**src/rtl/cpu_types_pkg.sv**
```systemverilog
// Purpose: shared types for the pipeline hazard controller.
//   REG_W       register-specifier width
//   CNT_W       performance counter width (used when HAZARD_PERF_EN is defined)
//   regbits_t   register specifier
//   hazard_state_t  controller FSM state
//   latch_ctrl_t    PC / pipeline latch enable and flush bundle
package cpu_types_pkg;

    localparam int unsigned REG_W = 5;
    localparam int unsigned CNT_W = 32;

    typedef logic [REG_W-1:0] regbits_t;

    typedef enum logic [1:0] {
        RUN       = 2'd0,
        LU_BUBBLE = 2'd1,
        DWAIT     = 2'd2,
        HALT      = 2'd3
    } hazard_state_t;

    typedef struct packed {
        logic pc_en;
        logic ifid_en;
        logic idex_en;
        logic exmem_en;
        logic memwb_en;
        logic ifid_flush;
        logic idex_flush;
        logic exmem_flush;
    } latch_ctrl_t;

    localparam latch_ctrl_t CTRL_RUN = '{
        pc_en: 1'b1, ifid_en: 1'b1, idex_en: 1'b1, exmem_en: 1'b1, memwb_en: 1'b1,
        ifid_flush: 1'b0, idex_flush: 1'b0, exmem_flush: 1'b0
    };

    localparam latch_ctrl_t CTRL_FREEZE = '{
        pc_en: 1'b0, ifid_en: 1'b0, idex_en: 1'b0, exmem_en: 1'b0, memwb_en: 1'b0,
        ifid_flush: 1'b0, idex_flush: 1'b0, exmem_flush: 1'b0
    };

    // Saturating increment for the performance counters.
    function automatic logic [CNT_W-1:0] sat_inc(input logic [CNT_W-1:0] v);
        return (&v) ? v : v + CNT_W'(1);
    endfunction

endpackage

```
**src/rtl/hazard_control_unit_if.sv**
```systemverilog
// Purpose: pipeline <-> hazard controller signal bundle.
//   master: pipeline side (drives stage status, receives enables/flushes)
//   slave : hazard controller side
// Optional perf counters (stall_cycles, flush_events) exist only with HAZARD_PERF_EN.
interface hazard_control_unit_if;
    import cpu_types_pkg::*;

    regbits_t id_rs;
    regbits_t id_rt;
    logic     id_uses_rt;
    logic     ex_memREN;
    regbits_t ex_dest;
    logic     mem_dmemREN;
    logic     mem_dmemWEN;
    logic     dhit;
    logic     ihit;
    logic     mem_redirect;
    logic     mem_halt;

    logic     pc_en;
    logic     ifid_en;
    logic     idex_en;
    logic     exmem_en;
    logic     memwb_en;
    logic     ifid_flush;
    logic     idex_flush;
    logic     exmem_flush;
    logic     halted;
`ifdef HAZARD_PERF_EN
    logic [CNT_W-1:0] stall_cycles;
    logic [CNT_W-1:0] flush_events;
`endif

    modport master (
        output id_rs, id_rt, id_uses_rt, ex_memREN, ex_dest, mem_dmemREN, mem_dmemWEN,
               dhit, ihit, mem_redirect, mem_halt,
        input  pc_en, ifid_en, idex_en, exmem_en, memwb_en,
               ifid_flush, idex_flush, exmem_flush, halted
`ifdef HAZARD_PERF_EN
        , input stall_cycles, flush_events
`endif
    );

    modport slave (
        input  id_rs, id_rt, id_uses_rt, ex_memREN, ex_dest, mem_dmemREN, mem_dmemWEN,
               dhit, ihit, mem_redirect, mem_halt,
        output pc_en, ifid_en, idex_en, exmem_en, memwb_en,
               ifid_flush, idex_flush, exmem_flush, halted
`ifdef HAZARD_PERF_EN
        , output stall_cycles, flush_events
`endif
    );

endinterface

```
**src/rtl/load_use_detect.sv**
```systemverilog
// Purpose: combinational load-use comparator (load in EX feeding a source of ID).
//   i_id_rs, i_id_rt, i_id_uses_rt : ID source specifiers
//   i_ex_memREN, i_ex_dest         : EX load flag and destination
//   o_lu_hazard_c                  : stall required
module load_use_detect
    import cpu_types_pkg::*;
(
    input  regbits_t i_id_rs,
    input  regbits_t i_id_rt,
    input  logic     i_id_uses_rt,
    input  logic     i_ex_memREN,
    input  regbits_t i_ex_dest,
    output logic     o_lu_hazard_c
);

    logic w_rs_match;
    logic w_rt_match;

    assign w_rs_match = (i_ex_dest == i_id_rs);
    assign w_rt_match = i_id_uses_rt && (i_ex_dest == i_id_rt);

    // $zero is never a real producer.
    assign o_lu_hazard_c = i_ex_memREN && (i_ex_dest != '0) && (w_rs_match || w_rt_match);

endmodule

```
**src/rtl/hazard_control_unit.sv**
```systemverilog
// Purpose: stall/flush controller for the 5-stage pipeline.
//   CLK, RST : clock, synchronous active-high reset
//   bus      : hazard_control_unit_if.slave (stage status in, PC/latch enable+flush out, halted)
// Optional feature macro HAZARD_PERF_EN adds saturating stall_cycles / flush_events counters.
module hazard_control_unit
    import cpu_types_pkg::*;
(
    input  logic                  CLK,
    input  logic                  RST,
    hazard_control_unit_if.slave  bus
);

    hazard_state_t r_state;
    hazard_state_t w_next;
    logic          r_halted;
    latch_ctrl_t   w_ctrl;
    logic          w_lu_hazard;
    logic          w_dmem_req;
`ifdef HAZARD_PERF_EN
    logic             w_redirect_fire;
    logic [CNT_W-1:0] r_stall_cycles;
    logic [CNT_W-1:0] r_flush_events;
`endif

    load_use_detect u_load_use_detect (
        .i_id_rs       (bus.id_rs),
        .i_id_rt       (bus.id_rt),
        .i_id_uses_rt  (bus.id_uses_rt),
        .i_ex_memREN   (bus.ex_memREN),
        .i_ex_dest     (bus.ex_dest),
        .o_lu_hazard_c (w_lu_hazard)
    );

    assign w_dmem_req = bus.mem_dmemREN || bus.mem_dmemWEN;

    // State register.
    always_ff @(posedge CLK) begin
        if (RST) begin
            r_state  <= RUN;
            r_halted <= 1'b0;
        end else begin
            r_state  <= w_next;
            r_halted <= (w_next == HALT);
        end
    end

    // Next state and enables; the first matching rule wins.
    always_comb begin
        w_next = RUN;
        w_ctrl = CTRL_RUN;
`ifdef HAZARD_PERF_EN
        w_redirect_fire = 1'b0;
`endif
        if (RST) begin
            w_ctrl = CTRL_FREEZE;
        end else if (r_state == HALT) begin
            w_ctrl = CTRL_FREEZE;
            w_next = HALT;
        end else if ((r_state == DWAIT) && !bus.dhit) begin
            w_ctrl = CTRL_FREEZE;
            w_next = DWAIT;
        end else if (bus.mem_halt) begin
            w_ctrl = CTRL_FREEZE;
            w_next = HALT;
        end else if ((r_state != DWAIT) && w_dmem_req && !bus.dhit) begin
            // The DWAIT release cycle skips this rule: its dhit already arrived.
            w_ctrl = CTRL_FREEZE;
            w_next = DWAIT;
        end else if (bus.mem_redirect) begin
            w_ctrl.ifid_flush  = 1'b1;
            w_ctrl.idex_flush  = 1'b1;
            w_ctrl.exmem_flush = 1'b1;
`ifdef HAZARD_PERF_EN
            w_redirect_fire    = 1'b1;
`endif
        end else if (w_lu_hazard && (r_state != LU_BUBBLE)) begin
            // Hold PC and IF/ID, inject a bubble into ID/EX.
            w_ctrl.pc_en      = 1'b0;
            w_ctrl.ifid_en    = 1'b0;
            w_ctrl.idex_flush = 1'b1;
            w_next            = LU_BUBBLE;
        end else if (!bus.ihit) begin
            w_ctrl.pc_en      = 1'b0;
            w_ctrl.ifid_flush = 1'b1;
        end
    end

    assign bus.pc_en       = w_ctrl.pc_en;
    assign bus.ifid_en     = w_ctrl.ifid_en;
    assign bus.idex_en     = w_ctrl.idex_en;
    assign bus.exmem_en    = w_ctrl.exmem_en;
    assign bus.memwb_en    = w_ctrl.memwb_en;
    assign bus.ifid_flush  = w_ctrl.ifid_flush;
    assign bus.idex_flush  = w_ctrl.idex_flush;
    assign bus.exmem_flush = w_ctrl.exmem_flush;
    assign bus.halted      = r_halted && !RST;

`ifdef HAZARD_PERF_EN
    // Saturating performance counters.
    always_ff @(posedge CLK) begin
        if (RST) begin
            r_stall_cycles <= '0;
            r_flush_events <= '0;
        end else begin
            if (!w_ctrl.pc_en && (r_state != HALT)) begin
                r_stall_cycles <= sat_inc(r_stall_cycles);
            end
            if (w_redirect_fire) begin
                r_flush_events <= sat_inc(r_flush_events);
            end
        end
    end

    assign bus.stall_cycles = r_stall_cycles;
    assign bus.flush_events = r_flush_events;
`endif

endmodule

```
**src/flat_wrapper.sv**
```systemverilog
// flat-port wrapper written by rule: the top's interface ports become plain ports
module hazard_control_unit_flat import cpu_types_pkg::*;
  (CLK, RST, bus_id_rs, bus_id_rt, bus_id_uses_rt, bus_ex_memREN, bus_ex_dest, bus_mem_dmemREN, bus_mem_dmemWEN, bus_dhit, bus_ihit, bus_mem_redirect, bus_mem_halt, bus_pc_en, bus_ifid_en, bus_idex_en, bus_exmem_en, bus_memwb_en, bus_ifid_flush, bus_idex_flush, bus_exmem_flush, bus_halted);
  hazard_control_unit_if bus_i ();
  input  logic CLK;
  input  logic RST;
  input wire logic [$bits(bus_i.id_rs)-1:0] bus_id_rs;
  input wire logic [$bits(bus_i.id_rt)-1:0] bus_id_rt;
  input wire logic [$bits(bus_i.id_uses_rt)-1:0] bus_id_uses_rt;
  input wire logic [$bits(bus_i.ex_memREN)-1:0] bus_ex_memREN;
  input wire logic [$bits(bus_i.ex_dest)-1:0] bus_ex_dest;
  input wire logic [$bits(bus_i.mem_dmemREN)-1:0] bus_mem_dmemREN;
  input wire logic [$bits(bus_i.mem_dmemWEN)-1:0] bus_mem_dmemWEN;
  input wire logic [$bits(bus_i.dhit)-1:0] bus_dhit;
  input wire logic [$bits(bus_i.ihit)-1:0] bus_ihit;
  input wire logic [$bits(bus_i.mem_redirect)-1:0] bus_mem_redirect;
  input wire logic [$bits(bus_i.mem_halt)-1:0] bus_mem_halt;
  output wire logic [$bits(bus_i.pc_en)-1:0] bus_pc_en;
  output wire logic [$bits(bus_i.ifid_en)-1:0] bus_ifid_en;
  output wire logic [$bits(bus_i.idex_en)-1:0] bus_idex_en;
  output wire logic [$bits(bus_i.exmem_en)-1:0] bus_exmem_en;
  output wire logic [$bits(bus_i.memwb_en)-1:0] bus_memwb_en;
  output wire logic [$bits(bus_i.ifid_flush)-1:0] bus_ifid_flush;
  output wire logic [$bits(bus_i.idex_flush)-1:0] bus_idex_flush;
  output wire logic [$bits(bus_i.exmem_flush)-1:0] bus_exmem_flush;
  output wire logic [$bits(bus_i.halted)-1:0] bus_halted;
  assign bus_i.id_rs = bus_id_rs;
  assign bus_i.id_rt = bus_id_rt;
  assign bus_i.id_uses_rt = bus_id_uses_rt;
  assign bus_i.ex_memREN = bus_ex_memREN;
  assign bus_i.ex_dest = bus_ex_dest;
  assign bus_i.mem_dmemREN = bus_mem_dmemREN;
  assign bus_i.mem_dmemWEN = bus_mem_dmemWEN;
  assign bus_i.dhit = bus_dhit;
  assign bus_i.ihit = bus_ihit;
  assign bus_i.mem_redirect = bus_mem_redirect;
  assign bus_i.mem_halt = bus_mem_halt;
  assign bus_pc_en = bus_i.pc_en;
  assign bus_ifid_en = bus_i.ifid_en;
  assign bus_idex_en = bus_i.idex_en;
  assign bus_exmem_en = bus_i.exmem_en;
  assign bus_memwb_en = bus_i.memwb_en;
  assign bus_ifid_flush = bus_i.ifid_flush;
  assign bus_idex_flush = bus_i.idex_flush;
  assign bus_exmem_flush = bus_i.exmem_flush;
  assign bus_halted = bus_i.halted;
  hazard_control_unit u_core (.CLK(CLK), .RST(RST), .bus(bus_i));
endmodule
```
**config.mk**
```make
export PLATFORM = ihp-sg13g2
export DESIGN_NAME = hazard_control_unit_flat
export DESIGN_NICKNAME = d
export VERILOG_FILES = /design/src/rtl/cpu_types_pkg.sv /design/src/rtl/hazard_control_unit_if.sv /design/src/rtl/load_use_detect.sv /design/src/rtl/hazard_control_unit.sv /design/src/flat_wrapper.sv
export SDC_FILE = /design/constraint.sdc
export NUM_CORES = 1
export LEC_CHECK = 0
export ABC_AREA = 1
export CAP_MARGIN = 15
export CORE_AREA = 24 24 87 90
export CTS_BUF_LIST = sg13g2_buf_2 sg13g2_buf_4 sg13g2_buf_8
export CTS_CLUSTER_SIZE = 7
export DETAILED_ROUTE_END_ITERATION = 10
export DIE_AREA = 0 0 111 114
export DONT_BUFFER_PORTS = 1
export SYNTH_ARGS = -nofsm -noshare
export SYNTH_HDL_FRONTEND = slang
export SYNTH_SLANG_ARGS = --single-unit
export TNS_END_PERCENT = 1
```
**constraint.sdc**
```tcl
create_clock -name CLK -period 2.9 [get_ports CLK]
set_clock_uncertainty 0.1 [all_clocks]
set_input_delay 0 -clock CLK [delete_from_list [all_inputs] [get_ports CLK]]
set_output_delay 0 -clock CLK [all_outputs]
set_load 0.05 [all_outputs]
```
After elaboration in Yosys (flattened, before gate mapping) --
Cells that the tools add are included. W data, S select, Z words.
Word-level totals: output and inout bits 9, flip-flop bits (word level) 3, input port bits 25
Cells by class: multiplexer cells 23, equal/unequal tests 7, reductions and logical operators 13
Operators with widths (count):
- $mux W8 | 4
- $mux W2 | 9
- $eq A5 B5 Y1 | 2
- $logic_and A1 B1 Y1 | 8
- $mux W1 | 8
- $eq A2 B2 Y1 const B | 3
- $mux W3 | 2
- $reduce_bool A5 Y1 | 1
- $logic_not A1 Y1 | 2
- $logic_or A1 B1 Y1 | 2
- $ne A2 B1 Y1 const B | 1
- $ne A2 B2 Y1 const B | 1

Logic depth before layout (Yosys ltp) --
Gate-level depths: netlist of the first run.
word-level depth 13, depth in mapped cells 10, depth with buffers taken out 10

Modules after synthesis --
From an unflattened synthesis of the first run, not the netlist that was laid out.
Second synthesis, totals: cell total of the unflattened synthesis 70, area, all modules 722.1 µm²
By module, submodules not included:
- hazard_control_unit | instances 1, cells an instance 37, area each 426.4 µm²
- load_use_detect | instances 1, cells an instance 33, area each 295.7 µm²

Least setup slack after synthesis of the first run --
Ideal clock, no wire load.
path kind register to output, start register u_core.r_state[0], end output bus_ifid_flush, data required time 2800 ps, cell stages (with the launch flop) 9, buffers on the path 0, arrival 1202 ps, path slack 1598 ps, cell sequence dfrbpq_1 -> a21oi_2 -> inv_1 -> nor2_2 -> inv_2 -> nor2_2 -> inv_2 -> nor2_2 -> a21o_1
On the way: word-level cells in the longest chain between the ends 9, elaborated cells between the ends (all ways) 15, those cells by class eq/ne (4); mux (7); reduce/logical (4)
RTL lines:
- from (decl) | RTL line hazard_control_unit.sv:13 | hazard_state_t r_state;
- from (signal assigned) | RTL line hazard_control_unit.sv:42 | r_state <= w_next;
- $ne A2 B1 Y1 | RTL line hazard_control_unit.sv:76 | end else if (w_lu_hazard && (r_state != LU_BUBBLE)) begin
- $logic_and A1 B1 Y1 | RTL line hazard_control_unit.sv:76
- $mux W1 | RTL line hazard_control_unit.sv:76
- $mux W2 | RTL line hazard_control_unit.sv:69 | end else if (bus.mem_redirect) begin
- $mux W3 | RTL line hazard_control_unit.sv:65 | end else if ((r_state != DWAIT) && w_dmem_req && !bus.dhit) begin
- $mux W8 | RTL line hazard_control_unit.sv:62 | end else if (bus.mem_halt) begin
- $mux W8 | RTL line hazard_control_unit.sv:59 | end else if ((r_state == DWAIT) && !bus.dhit) begin
- $mux W8 (*) | RTL line hazard_control_unit.sv:56 | end else if (r_state == HALT) begin
- $mux W8 (*) | RTL line hazard_control_unit.sv:54 | if (RST) begin
- to (decl) | RTL line flat_wrapper.sv:23 | output wire logic [$bits(bus_i.ifid_flush)-1:0] bus_ifid_flush;
Every way passes the cells marked *; elsewhere a longest branch is shown, timed or not.

Worst setup path after layout of the first run --
Ends and elaborated chain as after synthesis.

==> results of run 1 <==
sequential cells by signal (all words and copies together), names as in the netlist:
name             cells
u_core.r_halted      1
u_core.r_state       2
cells in the final DEF, fill, tap and decap left out, types with 2 or more instances in the layout:
| master | n |
|---|---|
| inv_1 | 12 |
| nand2_1 | 10 |
| nor2_1 | 9 |
| nand2_2 | 6 |
| inv_2 | 5 |
| nor2_2 | 3 |
| xor2_1 | 3 |
| nand2b_1 | 3 |
| xnor2_1 | 3 |
| a21oi_1 | 3 |
| buf_2 | 3 |
| dlygate4sd3_1 | 3 |
| dfrbpq_1 | 3 |
| tiehi | 3 |
| o21ai_1 | 2 |
| nand3_1 | 2 |
| nor2b_2 | 2 |
| nor2b_1 | 2 |
path summary, 6_finish.rpt:
path                                 from                            to  slack [ns]  cells after the start
max          u_core.r_state[0]$_SDFF_PP0_                bus_ifid_flush        1.54                      7
min                                   RST                    bus_halted        0.03                      1
max reg2reg  u_core.r_state[0]$_SDFF_PP0_  u_core.r_state[1]$_SDFF_PP0_        1.80                      5
min reg2reg  u_core.r_state[1]$_SDFF_PP0_  u_core.r_state[0]$_SDFF_PP0_        0.34                      4
kinds of logic (layout without fill, tap and decap cells):
logic type	after synthesis	count (layout)
simple gates	40	40
xor+xnor	6	6
buf+inv	18	24
flops	3	3
compound gates	7	7
other cells	1	3
worst max-delay path, cell delays in order, from the launching register on:
cell      delay, ns
dfrbpq_1       0.23
nor3_2         0.07
nor2_1         0.11
inv_1          0.06
nor2_2         0.09
inv_2          0.06
nor2_2         0.22
a21o_1         0.28
area by class of cell:
type	instances	area [um^2]	area share, %
Clock buffer	3	27.2	3.11
Clock inverter	1	5.44	0.621
Inverter	16	96.2	11.0
Multi-Input combinational cell	53	523	59.6
Sequential cell	3	147	16.8
Tie cell	3	21.8	2.48
Timing Repair Buffer	4	56.2	6.42
per-layer routing:
| layer | track usage [%] | vias to the layer above | part of all wire, % |
|---|---|---|---|
| Metal3 | 3.98 | 4 | 46 |
| Metal1 | - | 235 | - |
| Metal5 | 0 | - | 0 |
| Metal2 | 5.98 | 178 | 53 |
| Metal4 | 0 | 0 | 0.48 |
stage by stage:
step | instance area [um^2] | hold slack, ns | util, %
2_1_floorplan | 802 | -0.0473 | -
3_3_place_gp | 795 | -0.0369 | 20.9
3_5_place_dp | 795 | -0.0332 | 20.9
4_1_cts | 876 | 0.0331 | 23.0
5_1_grt | 876 | 0.0379 | 23.0
6_report | 876 | 0.0330 | 23.0
synth_stat cells, types with 3 or more instances:
cell / number
inv_1: 11
nand2_1: 10
nor2_1: 9
nand2_2: 6
inv_2: 5
a21oi_1: 3
dfrbpq_1: 3
nand2b_1: 3
nor2_2: 3
xnor2_1: 3
xor2_1: 3
where the power goes:
part	total [mW]	switching, mW	internal (mW)
clock network	0.0345	0.0132	0.0212
logic	0.0401	0.0248	0.0152
registers	0.0606	0.00148	0.0591
==> flow_metrics.py, run 1 <==
metrics = {
    "run_status": {
        "status": "complete, no violations",
    },
    "synthesis": {
        "synth_compound_area_share_pct": 9.22,
        "syn_avg_cell_area_um2": 10.5,
        "synth_simple_gate_area_share_pct": 46.1,
        "ys_ff_latch": 3,
        "synth_top_area_share_pct": 18.7,
        "synth_mux_area_share_pct": 0,
        "synth-seq-area-share_pct": 18.7,
        "synthDistinctLibCells": 22,
        "synth_top_cell_by_area": "dfrbpq_1",
        "yosysWarnings": 1,
        "netlist_area_um2": 787,
        "synth_area_leaders": "dfrbpq_1, nand2_1, nand2_2",
        "synth_xor_area_share_pct": 11.1,
        "synth_cells": 75,
        "synth_comb_area_leader": "simple AND/OR/NAND/NOR gates",
        "ys.flop_type": "dfrbpq_1",
    },
    "place": {
        "dpl_worst_slack_ns": 1.70,
        "place_inst": 76,
        "port_buffers": 0,
        "dp_hpwl_um": 1960,
        "place.gp.congestion": 0.538,
    },
    "timing": {
        "drv_fanout": 0,
        "clock.fmax_ghz": 0.737,
        "worst_slew_pin_slew_ns": 0.622,
        "hold_viol": 0,
        "setup_ws_ns": 1.54,
        "final-setup-viol-count": 0,
        "min_period_over_period_pct": 46.8,
        "slew_violations": 0,
        "finalSetupTns_ns": 0,
        "rsz0062_at_grt": "false",
        "relSlewSlack_pct": 75.2,
        "period_minus_slack_ns": 1.36,
    },
    "final_layout": {
        "drive_above_1_share_pct": 25.3,
        "fin_cells": 83,
        "syn_to_final_growth_pct": 11.3,
        "fillerInstances": 283,
        "nets": 109,
        "diodes": 0,
    },
    "die": {
        "tap_cells": 0,
        "chipHeight_um": 114,
        "fp-row-count": 16,
        "num_io_pins": 34,
        "core_area_um2": 3800,
        "die_x_um": 111,
        "die-area_um2": 12700,
        "initial_core_util_pct": 20.7,
    },
    "power": {
        "vdd_drop_max_mv": 0.556,
        "power_mw": 0.135,
        "p_per_area_nw_per_um2": 154,
        "power.leakage_nw": 184,
    },
    "global_route": {
        "grt_pass1_vias": 468,
        "grt.total_usage_pct": 2.42,
        "antenna_found_initial": 0,
        "grt_pass1_wl_um": 3180,
        "grt_max_degree": 5,
        "overflow": 0,
    },
    "worst_hold_path": {
        "hold_class": "input port to output port",
    },
    "clock_tree": {
        "numCtsBuffers": 3,
        "clock_sinks": 3,
        "cts_resized": 0,
        "clockBufferDepth": 2,
        "ctsHoldBuffers": 3,
        "clock_latency_ns": 0.14,
        "cts_max_level": 1,
        "cts_tree": "done",
        "clk_pin_slew_ns": 0.03,
        "cts_setup_buffers": 0,
        "clockRootBuffer": "buf_2",
    },
    "routing": {
        "drtAntennaViolNets": 0,
        "viasPerCell": 5.02,
        "wl_metal4_um": 10,
        "drcViolationCount": 0,
        "first_iter_violations": 14,
        "drt_first_pass_iters": 3,
        "drt-wirelength-per-cell_um": 25.0,
        "routed_wirelength_um": 2070,
        "vias": 417,
        "wl_metal3_um": 961,
        "wl_metal2_um": 1100,
    },
    "worst_setup_path": {
        "start_kind": "flip-flop",
        "worstSetupEndpointType": "output port",
        "worstSetupPathType": "flip-flop to output port",
        "cp_max_fo": 4,
        "required_ns": 2.80,
        "crit_arrival_ns": 1.26,
    },
    "job": {
        "cap_violations": 0,
    },
}
Note: power is estimated with default switching activity, not from simulation.
==> run 2: changes to the inputs <==
Settings changed: ABC_AREA 1 to 0.
Clock period 2.9 ns to 1.41 ns, I/O delays scaled along.
==> run 2 against run 1 <==
  * Non-clock buffer count grew 8
  * Worst setup slack lost 1.3 ns
  * Register-to-register slack lost 1.5 ns
  * Design area shrank 6.4%
  * Global-route usage shrank 0.15 points
  * Clock power grew 110%
  * Critical endpoint is now bus_exmem_en
  * Hold slack lost 0.026 ns
  * Largest power group unchanged
==> flow_metrics.py, run 2 <==
metrics = {
    "run_status": {
        "status": "complete, no violations",
    },
    "worst_setup_path": {
        "required_ns": 1.31,
        "crit_top_cell": "inv_1",
        "crit_start": "u_core.r_state[1]$_SDFF_PP0_",
        "worstSetupEndpointType": "output port",
        "r2r-start": "u_core.r_state[1]$_SDFF_PP0_",
        "cp_max_fo": 5,
        "worstSetupPathType": "flip-flop to output port",
        "path_cells": "inv_1 > o21ai_1 > a21oi_1 > nand2b_1 > inv_1 > buf_2",
        "cp_slowest_stage_delay_ns": 0.29,
        "start_kind": "flip-flop",
        "slowest_stage": "buf_2",
        "crit_arrival_ns": 1.08,
        "rr_worst_depth": 5,
    },
    "clock_tree": {
        "cts_setup_buffers": 0,
        "cts_max_level": 1,
        "clock_latency_ns": 0.14,
        "cts_tree": "done",
        "clk_pin_slew_ns": 0.03,
        "cts_resized": 0,
        "numCtsBuffers": 3,
        "clock_sinks": 3,
        "clockBufferDepth": 2,
        "clockRootBuffer": "buf_2",
    },
    "global_route": {
        "grt_pass1_vias": 371,
        "busiest_layer": "Metal2",
        "grt_max_degree": 6,
        "antenna_found_initial": 0,
        "grt_util_metal2_pct": 5.09,
        "overflow": 0,
        "metal4_usage_pct": 0,
        "use_metal3_pct": 4.12,
        "grt.total_usage_pct": 2.28,
        "grt_pass1_wl_um": 2840,
    },
    "timing": {
        "drv_fanout": 0,
        "min_period_over_period_pct": 83.6,
        "worst_slew_pin_slew_ns": 0.451,
        "setup_ws_ns": 0.232,
        "rsz0062_at_grt": "false",
        "hold_viol": 0,
        "final-setup-viol-count": 0,
        "clock.fmax_ghz": 0.849,
        "hold_ws_ns": 0.00732,
        "relSlewSlack_pct": 82.0,
        "finalSetupTns_ns": 0,
        "period_minus_slack_ns": 1.18,
        "slew_violations": 0,
    },
    "synthesis": {
        "ys.flop_type": "dfrbpq_1",
        "synth_top_cell_by_area": "dfrbpq_1",
        "synth_most_common_cell": "xor2_1",
        "synth_cells": 52,
        "netlist_area_um2": 628,
        "synth_area_leaders": "dfrbpq_1, xor2_1, nor2_1",
        "synth-seq-area-share_pct": 23.4,
        "synth_common_cells": "xor2_1, nor2_1, inv_1, nor3_1, o21ai_1",
        "synth_top_area_share_pct": 23.4,
        "synthDistinctLibCells": 19,
        "syn_avg_cell_area_um2": 12.1,
        "ys_ff_latch": 3,
        "yosysWarnings": 1,
    },
    "final_layout": {
        "top_register": "u_core.r_state",
        "drive_above_1_share_pct": 8.82,
        "largestRegisters": "u_core.r_state x2, u_core.r_halted x1",
        "largest_reg_flops": 2,
        "post-route-util_pct": 21.6,
        "layout_common_cells": "xor2_1, nor2_1, dlygate4sd3_1, inv_1",
        "syn_to_final_growth_pct": 30.6,
        "nets": 94,
        "diodes": 0,
        "layout_commonest_cell": "xor2_1",
    },
    "die": {
        "tap_cells": 0,
        "chipHeight_um": 114,
        "die_x_um": 111,
        "initial_core_util_pct": 16.5,
        "core_area_um2": 3800,
        "die-area_um2": 12700,
        "fp-row-count": 16,
        "num_io_pins": 34,
    },
    "routing": {
        "drt_first_pass_iters": 3,
        "viasPerCell": 5.25,
        "drtAntennaViolNets": 0,
        "drcViolationCount": 0,
        "wl_metal4_um": 0,
        "vias": 357,
        "wl_metal2_um": 942,
        "routed_wirelength_um": 2010,
        "drt-wirelength-per-cell_um": 29.6,
        "first_iter_violations": 14,
        "wl_metal3_um": 1070,
    },
    "power": {
        "vdd_drop_max_mv": 0.699,
        "power_mw": 0.275,
        "power.leakage_nw": 188,
        "p_per_area_nw_per_um2": 336,
    },
    "job": {
        "cap_violations": 0,
    },
    "place": {
        "place.gp.congestion": 0.575,
        "dp_hpwl_um": 1780,
        "port_buffers": 0,
        "dpl_worst_slack_ns": 0.387,
    },
    "worst_hold_path": {
        "hold_class": "input port to flip-flop",
        "min_from": "bus_ex_memREN",
        "whs_path_depth": 3,
    },
}
## run 2: cells by family after synthesis
logic type / share of synthesized area (%)
simple gates: 32.7
xor+xnor: 23.1
compound gates: 13.9
buf+inv: 5.78
flops: 23.4
other cells: 1.16
## run 2: report_power, final
group          switching (mW)  internal, mW
sequential            0.00196         0.122
combinational          0.0451        0.0357
clock                  0.0271        0.0436
## run 2: worst paths after layout
path,end,slack (ns)
max,bus_exmem_en,0.23
min,u_core.r_state[0]$_SDFF_PP0_,0.007
max reg2reg,u_core.r_state[0]$_SDFF_PP0_,0.27
min reg2reg,u_core.r_halted$_SDFF_PP0_,0.23
## run 2: repair_timing
| action | CTS | global route |
|---|---|---|
| hold endpoints to repair | 3 | 0 |
| hold buffers | 6 | 0 |
| setup endpoints to repair | 0 | 0 |
## run 2: worst max-delay path, delay by kind of cell (launching register included)
family                 cells  cell delay (ns)
buffers and inverters      3             0.43
flip-flops                 1             0.17
AO/OA/AOI/OAI              2             0.17
AND/OR/NAND/NOR            1             0.16
## run 2: layout make-up
type | count | area (um^2)
clock buffers | 3 | 27.2
clock inverters | 1 | 5.44
fillers | 283 | 2980
inverters | 4 | 21.8
multi-input cells | 42 | 437
flip-flops and latches | 3 | 147
tie cells | 3 | 21.8
repair buffers | 12 | 160
## run 2: per-stage QoR
step / instances / instance area [um^2]
floorplan: 54 / 642
global placement: 58 / 689
CTS: 68 / 820
finish: 68 / 820
global route: 68 / 820
detailed placement: 58 / 689
## run 2: routing by layer
| metal | part of all wire (%) | vias up |
|---|---|---|
| Metal1 | - | 200 |
| Metal4 | 0 | 0 |
| Metal5 | 0 | - |
| Metal2 | 47 | 157 |
| Metal3 | 53 | 0 |
==> run 3: changes to the inputs <==
Clock period 1.41 ns to 1.2 ns, I/O delays scaled along.
==> run 3 against run 2 <==
  * Routed wire length grew 0.45%
  * Sequential power is 17% higher
  * Register-to-register slack worse by 0.19 ns
  * Hold slack got worse by 0.00075 ns
  * Combinational power is 22% higher
  * Via count is 2.2% higher
  * Largest cell class unchanged
  * Largest power group unchanged
==> flow_metrics.py, run 3 (synthesis results as in run 2) <==
metrics = {
    "run_status": {
        "status": "complete, no violations",
    },
    "final_layout": {
        "fin_cells": 69,
        "drive_above_1_share_pct": 13.0,
        "layout_commonest_cell": "xor2_1",
        "nets": 95,
        "largestRegisters": "u_core.r_state x2, u_core.r_halted x1",
        "post-route-util_pct": 22.3,
        "fillerInstances": 281,
        "layout_common_cells": "xor2_1, nor2_1, dlygate4sd3_1, inv_1",
        "fin_area_um2": 847,
        "syn_to_final_growth_pct": 35.0,
        "largest_reg_flops": 2,
        "top_register": "u_core.r_state",
        "diodes": 0,
    },
    "timing": {
        "hold_viol": 0,
        "final-setup-viol-count": 0,
        "period_minus_slack_ns": 1.12,
        "drv_fanout": 0,
        "min_period_over_period_pct": 93.3,
        "finalSetupTns_ns": 0,
        "slew_violations": 0,
        "worst_slew_pin_slew_ns": 0.233,
        "clock.fmax_ghz": 0.893,
        "rsz0062_at_grt": "false",
        "relSlewSlack_pct": 90.7,
    },
    "power": {
        "internal_power_mw": 0.239,
        "p_per_area_nw_per_um2": 387,
        "power.leakage_nw": 187,
        "sw_frac_of_total_pct": 27.0,
        "vdd_drop_max_mv": 1.28,
        "power_mw": 0.328,
        "power_frac_seq_pct": 44.3,
        "p_comb_share_pct": 30.0,
        "pwr-share-clk_pct": 25.7,
        "p_sw_mw": 0.0884,
    },
    "clock_tree": {
        "clockRootBuffer": "buf_2",
        "numCtsBuffers": 3,
        "clock_latency_ns": 0.14,
        "cts_tree": "done",
        "cts_max_level": 1,
        "clockBufferDepth": 2,
        "clk_pin_slew_ns": 0.03,
        "clock_sinks": 3,
    },
    "routing": {
        "viasPerCell": 5.29,
        "first_iter_violations": 33,
        "drt-wirelength-per-cell_um": 29.3,
        "vias": 365,
        "drcViolationCount": 0,
        "routed_wirelength_um": 2020,
        "drt_first_pass_iters": 4,
        "drtAntennaViolNets": 0,
    },
    "worst_setup_path": {
        "crit_arrival_ns": 1.04,
        "start_kind": "flip-flop",
        "required_ns": 1.12,
        "cp_max_fo": 4,
        "worstSetupEndpointType": "flip-flop",
        "worstSetupPathType": "flip-flop to flip-flop",
    },
    "die": {
        "die_x_um": 111,
        "initial_core_util_pct": 16.5,
        "die-area_um2": 12700,
        "fp-row-count": 16,
        "core_area_um2": 3800,
        "tap_cells": 0,
        "num_io_pins": 34,
        "chipHeight_um": 114,
    },
    "place": {
        "place.gp.congestion": 0.575,
        "postPlaceCellArea_um2": 697,
        "port_buffers": 0,
        "place_inst": 59,
        "dp_hpwl_um": 1770,
    },
    "global_route": {
        "antenna_found_initial": 0,
        "grt_max_degree": 6,
        "grt_pass1_wl_um": 2790,
        "grt_pass1_vias": 383,
        "overflow": 0,
        "grt.total_usage_pct": 2.28,
    },
    "job": {
        "cap_violations": 0,
    },
    "worst_hold_path": {
        "hold_class": "input port to flip-flop",
    },
}
-- run 3: cell count changes in the layout (fill, tap and decap cells not counted), sizes merged --
cell,delta
buf,+1
-- run 3: worst paths after layout --
kind / slack [ns] / from / end / cells after the start
worst max register to register: 0.08 / u_core.r_state[1]$_SDFF_PP0_ / u_core.r_state[0]$_SDFF_PP0_ / 5
worst min register to register: 0.22 / u_core.r_state[1]$_SDFF_PP0_ / u_core.r_halted$_SDFF_PP0_ / 2
worst min-delay path: 0.007 / bus_ex_memREN / u_core.r_state[0]$_SDFF_PP0_ / 3
worst max-delay path: 0.08 / u_core.r_state[1]$_SDFF_PP0_ / u_core.r_state[0]$_SDFF_PP0_ / 5
-- run 3: cell type report --
type                    count  area, um^2  share of cell area, %
clock buffers               3        27.2                   3.21
multi-input cells          42         443                   52.2
flip-flops and latches      3         147                   17.3
inverters                   4        21.8                   2.57
repair buffers             13         181                   21.4
clock inverters             1        5.44                  0.642
tie cells                   3        21.8                   2.57
-- run 3: timing repair --
| action | CTS | global route |
|---|---|---|
| hold endpoints to repair | 3 | 0 |
| hold buffers | 6 | 0 |
| resized for setup | 0 | 5 |
| endpoints found under the setup margin | 0 | 7 |
| setup buffers | 0 | 0 |
-- run 3: worst max-delay path: stages, from the launching register on --
cell and delay, ns:
dfrbpq_1 0.18, inv_1 0.06, o21ai_1 0.09, dlygate4sd3_1 0.38, a21oi_1 0.08, a21o_1 0.12
-- run 3: stage by stage --
stage                     hold WS [ns]  worst slack (ns)
after detailed placement       -0.0342             0.168
after floorplan                -0.0441            0.0906
after global placement         -0.0401             0.214
after CTS                      0.00871            0.0179
after global routing           0.00997            0.0219
final                          0.00657            0.0801
-- run 3: metal layers --
metal | vias to the layer above | wire [um] | global-route usage [%] | share of wire [%]
Metal1 | 202 | - | - | -
Metal2 | 161 | 912 | 5.21 | 45
Metal3 | 2 | 1090 | 4.04 | 54
Metal4 | 0 | 14 | 0 | 0.69
Metal5 | - | 0 | 0 | 0
-- run 3: power by group through the flow --
stage / logic [mW] / clock network (mW) / registers [mW]
after floorplan: 0.0675 / 0 / 0.146
after global placement: 0.0804 / 0 / 0.146
after detailed placement: 0.0813 / 0 / 0.146
after CTS: 0.0958 / 0.0857 / 0.145
after global routing: 0.107 / 0.0937 / 0.145
final: 0.0984 / 0.0843 / 0.145
